==> src/rtl/alu_share_arbiter.sv <==
// Round-robin arbiter sharing one 32-bit ALU (AND/OR/ADD/SUB/SLT) between NUM_REQ
// requesters, with a single back-pressured result register and usage counters.
module alu_share_arbiter #(
    parameter int NUM_REQ = 4,
    parameter int ID_W    = 2
) (
    input  logic                  clk,
    input  logic                  rst_n,
    input  logic [NUM_REQ-1:0]    req_valid,
    output logic [NUM_REQ-1:0]    req_ready,
    input  logic [NUM_REQ*32-1:0] req_a,
    input  logic [NUM_REQ*32-1:0] req_b,
    input  logic [NUM_REQ*3-1:0]  req_f,
    output logic                  rsp_valid,
    input  logic                  rsp_ready,
    output logic [ID_W-1:0]       rsp_id,
    output logic [31:0]           rsp_y,
    output logic                  rsp_z,
    output logic [31:0]           op_count,
    output logic [31:0]           stall_count
);

    typedef enum logic {
        EMPTY = 1'b0,
        FULL  = 1'b1
    } state_t;

    state_t          r_state;
    state_t          w_state_next;
    logic [ID_W-1:0] r_ptr;
    logic [ID_W-1:0] r_id;
    logic [31:0]     r_y;
    logic            r_z;
    logic [31:0]     r_op_count;
    logic [31:0]     r_stall_count;

    logic            w_found;
    logic [ID_W-1:0] w_gnt;
    logic [ID_W-1:0] w_ptr_next;
    logic            w_can_accept;
    logic            w_accept;
    logic [31:0]     w_a;
    logic [31:0]     w_b;
    logic [31:0]     w_bx;
    logic [31:0]     w_sum;
    logic [31:0]     w_y;
    logic [2:0]      w_f;

    // Search starts at the round-robin pointer and wraps around the requester ring.
    // NOTE: every always_comb output gets a default first so no path can infer a latch.
    always_comb begin
        w_found = 1'b0;
        w_gnt   = '0;
        for (int k = 0; k < NUM_REQ; k++) begin
            if (!w_found && req_valid[(int'(r_ptr) + k) % NUM_REQ]) begin
                w_found = 1'b1;
                w_gnt   = ID_W'((int'(r_ptr) + k) % NUM_REQ);
            end
        end
    end

    assign w_can_accept = (r_state == EMPTY) || rsp_ready;
    // rst_n gates the handshake so nothing looks accepted while reset is held.
    assign w_accept     = rst_n && w_found && w_can_accept;
    assign w_ptr_next   = (int'(w_gnt) == NUM_REQ - 1) ? '0 : w_gnt + 1'b1;

    always_comb begin
        req_ready = '0;
        if (w_accept) begin
            req_ready[w_gnt] = 1'b1;
        end
    end

    assign w_a   = req_a[32*int'(w_gnt) +: 32];
    assign w_b   = req_b[32*int'(w_gnt) +: 32];
    assign w_f   = req_f[3*int'(w_gnt) +: 3];
    assign w_bx  = w_f[2] ? ~w_b : w_b;
    assign w_sum = w_a + w_bx + {31'd0, w_f[2]};

    always_comb begin
        case (w_f[1:0])
            2'b00:   w_y = w_a & w_b;
            2'b01:   w_y = w_a | w_b;
            2'b10:   w_y = w_sum;
            default: w_y = {31'd0, $signed(w_a) < $signed(w_b)};
        endcase
    end

    always_comb begin
        w_state_next = r_state;
        if (w_accept) begin
            w_state_next = FULL;
        end else if ((r_state == FULL) && rsp_ready) begin
            w_state_next = EMPTY;
        end
    end

    // NOTE: sequential state uses non-blocking assignments so all registers update together.
    always_ff @(posedge clk or negedge rst_n) begin
        if (!rst_n) begin
            r_state <= EMPTY;
        end else begin
            r_state <= w_state_next;
        end
    end

    always_ff @(posedge clk or negedge rst_n) begin
        if (!rst_n) begin
            r_ptr         <= '0;
            r_id          <= '0;
            r_y           <= '0;
            r_z           <= 1'b0;
            r_op_count    <= '0;
            r_stall_count <= '0;
        end else begin
            if (w_accept) begin
                r_ptr      <= w_ptr_next;
                r_id       <= w_gnt;
                r_y        <= w_y;
                r_z        <= (w_y == 32'd0);
                r_op_count <= r_op_count + 32'd1;
            end
            if ((|req_valid) && !w_accept) begin
                r_stall_count <= r_stall_count + 32'd1;
            end
        end
    end

    assign rsp_valid   = (r_state == FULL);
    assign rsp_id      = r_id;
    assign rsp_y       = r_y;
    assign rsp_z       = r_z;
    assign op_count    = r_op_count;
    assign stall_count = r_stall_count;

endmodule

==> config.mk <==
export PLATFORM = asap7
export DESIGN_NAME = alu_share_arbiter
export DESIGN_NICKNAME = d
export VERILOG_FILES = /design/src/rtl/alu_share_arbiter.sv
export SDC_FILE = /design/constraint.sdc
export NUM_CORES = 1
export LEC_CHECK = 0
export BUFFER_PORTS_ARGS = -buffer_cell BUFx2_ASAP7_75t_R
export CAP_MARGIN = 25
export CORE_MARGIN = 2.5
export CORE_UTILIZATION = 30
export CORNER = TC
export DETAILED_ROUTE_END_ITERATION = 8
export GPL_ROUTABILITY_DRIVEN = 0
export SYNTH_ARGS = -nofsm -noshare
export SYNTH_HDL_FRONTEND = slang
export SYNTH_SLANG_ARGS = --single-unit
==> constraint.sdc <==
# times in ps, capacitances in fF
create_clock -name clk -period 1170 [get_ports clk]
set_clock_uncertainty 15 [all_clocks]
set_input_delay 117 -clock clk [delete_from_list [all_inputs] [get_ports clk]]
set_output_delay 117 -clock clk [all_outputs]
set_load 0.5 [all_outputs]
==> flow_summary.toml, run 1 <==
[clock_tree]
holdBufCountCts = 0
clock-sinks = 102
clock-root-buffer = "BUFx8"
cts_tree = "built"
path_clk_slew_ps = 23
clockBufferDepth = 2
insertion_delay_ps = 60
cts_inserted_buffers = 9
htreeDepth = 3
cts_resized = 0
cts_setup_buffers = 0

[pwr]
p_per_area_mw_per_mm2 = 7104
power.total_mw = 1.924
power_leakage_nw = 179.5
max-vdd-ir-drop_mv = 2.205

[setup_path]
crit_type = "reg2reg"
end_kind = "flip-flop"
timing.critical_path.cells = "AO21x2, OAI21x1, BUFx10, AOI211x1, OA211x2, OR4x1, OR5x1, OR2x2, AO21x1, AND5x1, AOI21x1, AND5x1, AND4x1, AND4x1, AND5x1, AO32x2"
critPathTopFamily = "compound AO/OA/AOI/OAI gates"
arrival_ps = 980
start_kind = "flip-flop"
critPathSlowestCell = "OAI21x1"
r2r-start = "r_ptr[1]"
critPathBufInv = 1
crit_path_frequent_cell = "AND5x1"
crit_required_ps = 1196
crit_path_start = "r_ptr[1]"
cpPeakStageDelay_ps = 92
crit_fanout = 97

[sta]
tightest_slew_ps = 369.2
final_hold_viol_count = 0
report.final.slew_viol_count = 39
setup-tns-final_ps = 0
setup_viol = 0
slew_headroom_pct = -15.36
rsz0062_at_grt = "false"
fmax_mhz = 1048
post-route-min-period_ps = 954.2
period_share_pct = 81.56

[detailed_routing]
num_vias = 20650
routed_via_density = 8.486
drt-wirelength-per-cell_um = 3.276
drcViolationCount = 0
detail-route-antenna-nets = 0
drt-initial-drc-count = 531
drtPass1Iterations = 4
wirelength_um = 7971

[yosys]
syn_area_sq_um = 237.8
ys_ff_latch = 102
ys.flop_type = "DFFASRHQNx1"
ys_warn_count = 1
synth_cells = 1798
synth_top_area_cell = "DFFASRHQNx1"
synth_async_sr_flop_share_pct = 100.0
netlist_top_cells_area = "DFFASRHQNx1 (16%), AO211x2 (14%), OA211x2 (9.2%), AOI211x1 (8.0%), XNOR2x2 (5.7%)"
synth_area_per_cell_sq_um = 0.1323
yosysUniqueCellTypes = 43
seq_area_frac_synth_pct = 16.26
synth_top_cell_area_share_pct = 16.26

[global_route]
grt_max_degree = 120
grt_pass1_wl_um = 11380
overflow = 0
track_usage_pct = 8.230
grt_pass1_vias = 17830

[status]
status = "complete, but fails checks"
failed_checks = "slew limit"

[die]
start_util_pct = 30.46
die-area_sq_mm = 0.001099
die_h_um = 33.16
die_x_um = 33.16
ioPinCount = 379
rows = 103
core_sq_um = 780.9

[final_layout]
syn2layout_area_growth_pct = 13.90
drive_gt1_share_pct = 52.00
num_antenna_cells = 0
finalNetCount = 2446

[place]
numPortBuffers = 378
hpwl_um = 6657

[hold_path]
worstHoldStart = "rsp_y[18]"
hold_class = "reg2reg"

[flow_run]
drv_cap = 0
flip-flops by register name, summed over array words and instances (netlist names):
name and count:
op_count 32, r_ptr 2, rsp_id 2, rsp_valid 1, rsp_y 32, rsp_z 1
stall_count 32
power by group:
group / internal, mW / switching [mW]
logic: 0.766 / 0.920
clock network: 0.0364 / 0.0413
registers: 0.139 / 0.0225
total: 0.941 / 0.983
worst paths after layout:
check / slack [ps] / depth (start not counted) / to
worst max-delay path: 216 / 16 / rsp_z
worst min-delay path: 44 / 1 / rsp_y[18]
worst max register to register: 216 / 16 / rsp_z
worst min register to register: 44 / 1 / rsp_y[18]
max in group asynchronous: 922 / 2 / rsp_id[1]
min in group asynchronous: 64 / 1 / op_count[18]
layout by cell type (no fill, tap or decap), drive strengths merged, types with 26 or more instances in the layout:
cell type / n
AND2: 144
AND3: 41
AND4: 26
AO21: 98
AO211: 144
AO221: 30
AO32: 37
AOI21: 32
AOI211: 109
BUF: 407
DFFASRHQN: 102
INV: 121
MAJ: 49
NAND2: 124
NOR2: 36
OA21: 48
OA211: 187
OAI21: 43
OR2: 36
OR3: 55
OR4: 27
TIEHI: 102
XNOR2: 85
area by class of cell:
class / count / area, sq um
Multi-Input combinational cell: 1442 / 182.8
Clock buffer: 11 / 1.954
Inverter: 117 / 5.132
Fill cell: 3636 / 510.0
Tap cell: 258 / 7.523
Timing Repair Buffer: 396 / 29.44
Clock inverter: 5 / 0.8894
Tie cell: 102 / 4.461
Sequential cell: 102 / 38.67
cell families after synthesis:
family          share of synthesized area (%)
simple gates                            20.38
compound gates                          47.69
fa+ha+maj                               2.789
flops                                   16.26
buf+inv                                 6.866
other cells                           0.01839
xor+xnor                                6.001
cells in the mapped netlist, types with 3 or more instances:
master	instances
OA211x2	187
AND2x2	144
AO211x2	144
NAND2x1	124
INVx1	116
AOI211x1	109
DFFASRHQNx1	102
BUFx2	100
AO21x1	98
XNOR2x2	85
OR3x1	55
MAJx2	49
OA21x2	48
OAI21x1	43
AND3x1	41
AO32x1	36
NOR2x1	36
OR2x2	36
AOI21x1	32
AO221x1	30
OR4x1	27
AND4x1	26
BUFx3	23
OR5x1	20
AOI22x1	14
AO22x1	11
BUFx6f	8
NAND3x1	8
OA31x2	8
AND5x1	7
AO31x2	4
BUFx4f	4
OA22x2	4
XOR2x2	4
AOI221x1	3
NOR3x1	3
OAI22x1	3
worst reg2reg max path: cells and delay by family (launching register included):
kind | cells | stage delay, ps
AO/OA/AOI/OAI | 7 | 451
buffers and inverters | 1 | 70
AND/OR/NAND/NOR | 8 | 312
flip-flops | 1 | 88
layer usage:
metal  part of all wire [%]  wire length (um)  global-route usage (%)  vias to the layer above
M7                        0                 0                       0                        -
M6                        0                 0                       0                        0
M4                       16              1284                   4.880                      203
M3                       42              3374                   14.68                     1543
M1                        -                 -                       -                     7528
M5                      2.9               229                   1.566                       10
M2                       39              3082                   19.26                    11360
stage by stage:
stage               hold WS [ps]  std cells  cell area [sq um]  util [%]  setup WS (ps)
floorplan                  41.03       1899              242.3         -          255.0
detailed placement         44.15       2417              268.1     34.33          202.4
finish                     43.89       2433              270.9     34.69          215.8
global placement           45.19       2417              268.1     34.33          219.9
global route               45.88       2433              270.9     34.69          204.3
CTS                        43.63       2433              270.9     34.69          254.3
Power figures use the tool's default switching activity.
==> run 2: changes to the inputs <==
ABC_AREA = 1   (was default)
clock period = 765 ps   (was 1170 ps; I/O delays follow)
==> run 2 against run 1 <==
The flow now finishes without violations. Clock-buffer cell count decreased by 2. Synthesized cell count increased by 14%. Sequential share of layout area increased by 0.11 points. Die area decreased by 5.6%. Register-to-register slack got worse by 190 ps. Critical path type unchanged. Critical endpoint unchanged.
==> flow_summary.toml, run 2 <==
[status]
status = "completed"

[setup_path]
reg2reg_depth = 28
regToRegEndpoint = "rsp_z"
arrival_ps = 781
end_kind = "flip-flop"
crit_path_start = "r_ptr[0]"
endpoint = "rsp_z"
crit_required_ps = 803
crit_fanout = 36
r2r-start = "r_ptr[0]"
crit_path_frequent_cell = "NAND2x1"
critPathSlowestCell = "DFFASRHQNx1"
start_kind = "flip-flop"
cpPeakStageDelay_ps = 62
rrSetupSlack_ps = 22
crit_type = "reg2reg"

[yosys]
synth_async_sr_flop_share_pct = 100.0
yosysUniqueCellTypes = 38
synth_comb_area_leader = "simple AND/OR/NAND/NOR gates"
synth_cells = 2055
synth-xor-area-share_pct = 7.504
synth-simple-area-share_pct = 36.02
synth_top_area_cell = "DFFASRHQNx1"
synth_area_per_cell_sq_um = 0.1082
synth_compound_gate_area_share_pct = 27.64
synth.most_common_cell = "NAND2x1"
netlist_top_cells_area = "DFFASRHQNx1 (17%), NAND2x1 (15%), NOR2x1 (11%), AOI21x1 (11%), OAI21x1 (8.2%)"
ys_warn_count = 1
ys_ff_latch = 102
yosys.area_share.adder_pct = 0.8002
ys.flop_type = "DFFASRHQNx1"
yosys-top-cells-count = "NAND2x1 (383), INVx1 (359), NOR2x1 (286)"
synth_top_cell_area_share_pct = 17.39
seq_area_frac_synth_pct = 17.39
syn_area_sq_um = 222.3

[final_layout]
n_fill_cell = 3860
final_common_cell = "BUFx2"
syn2layout_area_growth_pct = 20.90
final_cell_mix = "BUFx2 (378), NAND2x1 (377), INVx1 (357)"
finalNetCount = 2847
num_antenna_cells = 0
drive_gt1_share_pct = 29.43

[clock_tree]
clock-root-buffer = "BUFx8"
path_clk_slew_ps = 23
htreeDepth = 3
clockBufferDepth = 2
cts_tree = "built"
insertion_delay_ps = 62
clock-sinks = 102
cts_inserted_buffers = 9

[die]
die_h_um = 32.22
die_x_um = 32.22
die-area_sq_mm = 0.001038
rows = 100
ioPinCount = 379
core_sq_um = 733.4
start_util_pct = 30.31

[sta]
setup_viol = 0
slew_headroom_pct = 48.22
fmax_mhz = 1346
report.final.slew_viol_count = 0
post-route-min-period_ps = 742.8
layout_setup_ws_ps = 22.24
period_share_pct = 97.09
tightest_slew_ps = 165.7
final_hold_viol_count = 0

[detailed_routing]
drcViolationCount = 0
drt-initial-drc-count = 289
drt-wirelength-per-cell_um = 2.413
num_vias = 18200
drtPass1Iterations = 4
wirelength_um = 6822
detail-route-antenna-nets = 0
routed_via_density = 6.438

[hold_path]
hold_class = "in2async"

[global_route]
grt_pass1_vias = 16280
track_usage_pct = 7.717
grt_max_degree = 62
grt_pass1_wl_um = 9875
overflow = 0

[place]
pre_cts_ws_ps = -9.262
hpwl_um = 6014
numPortBuffers = 378

[flow_run]
drv_cap = 0
## run 2: cells by family after synthesis
logic type,count (synthesis)
AND/OR/NAND/NOR,860
AO/OA/AOI/OAI,534
buffers and inverters,441
XOR/XNOR,104
flip-flops,102
adder cells (fa/ha/maj),13
other,1
## run 2: timing repair
item,4_1_cts,5_1_grt
resized for setup,0,22
setup buffers,1,22
hold buffers,1,0
cloned,0,1
hold endpoints to repair,4,0
pin swaps,0,13
endpoints found under the setup margin,1,4
## run 2: worst min path at each step
stage | end | cells after the start | slack (ps) | startpoint
after detailed placement | stall_count[22] | 1 | 46 | stall_count[22]
after floorplan | op_count[0] | 0 | 40 | rst_n
after global placement | stall_count[22] | 1 | 44 | stall_count[22]
after CTS | rsp_valid | 2 | 5 | rst_n
after global routing | rsp_valid | 2 | 5 | rst_n
final | rsp_valid | 2 | 8 | rst_n
## run 2: per-stage QoR
stage	hold slack (ps)	area, sq um	setup TNS, ps	instances	util (%)
final	8.319	268.8	0	2827	36.65
after global routing	5.358	268.8	-4.734	2827	36.65
after CTS	5.103	265.6	0	2804	36.22
after detailed placement	46.12	261.9	-9.262	2786	35.72
after global placement	44.22	261.9	-0.7411	2786	35.72
after floorplan	40.34	226.7	0	2156	-
## run 2: area by class of cell
class	instances	area (sq um)	share of cell area, %
flip-flops and latches	102	38.67	14.39
clock inverters	7	1.895	0.7053
clock buffers	9	1.575	0.5859
multi-input cells	1511	160.5	59.72
repair buffers	470	37.62	14.00
tie cells	102	4.461	1.660
inverters	375	16.72	6.223
well taps	251	7.319	2.723
## run 2: per-layer routing
metal / routed length, um / GRT usage [%]
M6: 0 / 0
M7: 0 / 0
M5: 423 / 3.135
M4: 929 / 4.494
M3: 2796 / 13.05
M2: 2673 / 17.55
## run 2: critical path: cells and delay by family, from the launching register on
| family | cells | cell delay (ps) |
|---|---|---|
| buffers and inverters | 6 | 151 |
| AND/OR/NAND/NOR | 15 | 291 |
| flip-flops | 1 | 62 |
| AO/OA/AOI/OAI | 5 | 109 |
| XOR/XNOR | 2 | 79 |
Power of run 2 is left out: the tool's default activity adds up to more than one toggle a clock period on the data nets, which glitch-free logic cannot reach.
==> run 3: changes to the inputs <==
CORE_UTILIZATION = 43   (was 30)
PLACE_DENSITY = 0.69   (was default)
==> run 3 against run 2 <==
Critical path depth stayed put. Sequential share of layout area is 0.28 points lower. Largest cell class unchanged. Critical endpoint unchanged. First-iteration DRC count up 30%. Final area is 2.0% higher. Clock-buffer cell count unchanged. Wire length decreased by 1.2%. Hold slack better by 4.3 ps. Worst setup slack got worse by 8.1 ps. Maximum frequency shrank 1.1%. Die area fell by 26%. Non-clock buffer count is 51 higher. Global-route usage up 2.2 points.
==> flow_summary.toml, run 3 (synthesis gave the netlist of run 2 again) <==
[detailed_routing]
drcViolationCount = 0
drt-initial-drc-count = 377
routed_via_density = 6.837
drt-wirelength-per-cell_um = 2.410
drtPass1Iterations = 4
num_vias = 19120
wirelength_um = 6741
detail-route-antenna-nets = 0

[global_route]
track_usage_pct = 9.924
overflow = 0
grt_pass1_wl_um = 9613
grt_pass1_vias = 17300
grt_max_degree = 69

[place]
numPortBuffers = 378
hpwl_um = 5739
dpl.cell_count = 2686

[final_layout]
finalNetCount = 2902
final_cells = 2797
n_fill_cell = 2785
drive_gt1_share_pct = 32.57
multi_input_area_sq_um = 163.0
final_cell_mix = "BUFx2 (377), NAND2x1 (361), INVx1 (347)"
final_common_cell = "BUFx2"
syn2layout_area_growth_pct = 23.32
num_antenna_cells = 0
seq_area_sq_um = 38.67

[sta]
setup_viol = 0
setup-tns-final_ps = 0
slew_headroom_pct = 44.56
period_share_pct = 98.15
final_hold_viol_count = 0
fmax_mhz = 1332
report.final.slew_viol_count = 0
tightest_slew_ps = 177.4
post-route-min-period_ps = 750.9

[status]
status = "completed"

[clock_tree]
holdBufCountCts = 0
clockBufferDepth = 2
clock-root-buffer = "BUFx8"
cts_inserted_buffers = 9
insertion_delay_ps = 62
clock-sinks = 102
cts_tree = "built"
path_clk_slew_ps = 24
htreeDepth = 3

[setup_path]
start_kind = "flip-flop"
end_kind = "flip-flop"
rrSetupSlack_ps = 14
arrival_ps = 777
crit_path_frequent_cell = "OAI21x1"
cpPeakStageDelay_ps = 67
critPathSlowestCell = "DFFASRHQNx1"
crit_type = "reg2reg"
regToRegEndpoint = "rsp_z"
reg2reg_depth = 28
r2r-start = "r_ptr[0]"
crit_required_ps = 791
crit_fanout = 39
endpoint = "rsp_z"
crit_path_start = "r_ptr[0]"

[flow_run]
drv_cap = 0

[die]
die_x_um = 27.74
rows = 83
die_h_um = 27.74
die-area_sq_um = 769.3
core_sq_um = 508.3
ioPinCount = 379
start_util_pct = 43.73

[hold_path]
hold_class = "in2async"
## run 3: changes by cell type in the layout (fill, tap and decap cells not counted), moves of 4 or more
cell / before / now
BUFx3: 63 / 105
BUFx4f: 3 / 7
INVx1: 357 / 347
INVx2: 16 / 25
NAND2x1: 377 / 361
NAND2x2: 19 / 36
NOR2x1: 283 / 267
NOR2x2: 15 / 33
## run 3: area by class of cell
type	instances	area share [%]
multi-input combinational	1515	59.46
tap	166	1.766
clock inverter	7	0.6382
clock buffer	9	0.5744
tie	102	1.627
timing repair buffer	521	15.67
sequential	102	14.10
inverter	375	6.159
## run 3: worst min-delay path by stage
stage                         start              end  slack [ps]  depth (start not counted)
floorplan                     rst_n      op_count[0]          40                          0
global placement    stall_count[22]  stall_count[22]          44                          1
detailed placement  stall_count[22]  stall_count[22]          44                          1
CTS                           rst_n        rsp_y[31]          12                          1
global route                  rst_n        rsp_y[26]          15                          1
finish                        rst_n        rsp_y[26]          13                          1
## run 3: critical path: cells and delay by family, from the launching register on
family	cells	cell delay [ps]
simple gates	12	262
flops	1	67
buf+inv	8	162
compound gates	8	193
## run 3: stage by stage
step / setup slack [ps] / utilization [%] / area (sq um) / hold WS [ps]
final: 14.14 / 53.94 / 274.1 / 12.59
after CTS: 0.6397 / 51.39 / 261.2 / 12.24
after floorplan: 45.97 / - / 226.7 / 40.34
after global placement: 11.56 / 50.73 / 257.8 / 44.12
after global routing: -5.699 / 53.94 / 274.1 / 14.79
after detailed placement: 1.426 / 50.73 / 257.8 / 44.04
## run 3: metal layers
layer	routed length, um	part of all wire (%)	global-route usage, %
M6	0	0	0
M4	1083	16	6.556
M7	0	0	0
M2	2437	36	21.74
M5	320	4.7	3.052
M3	2899	43	17.62
## run 3: what timing repair did
item                                    CTS  global route
resized for setup                         0            93
setup buffers                             0            85
endpoints found under the setup margin    0            15
Power of run 3 is left out for the same reason.
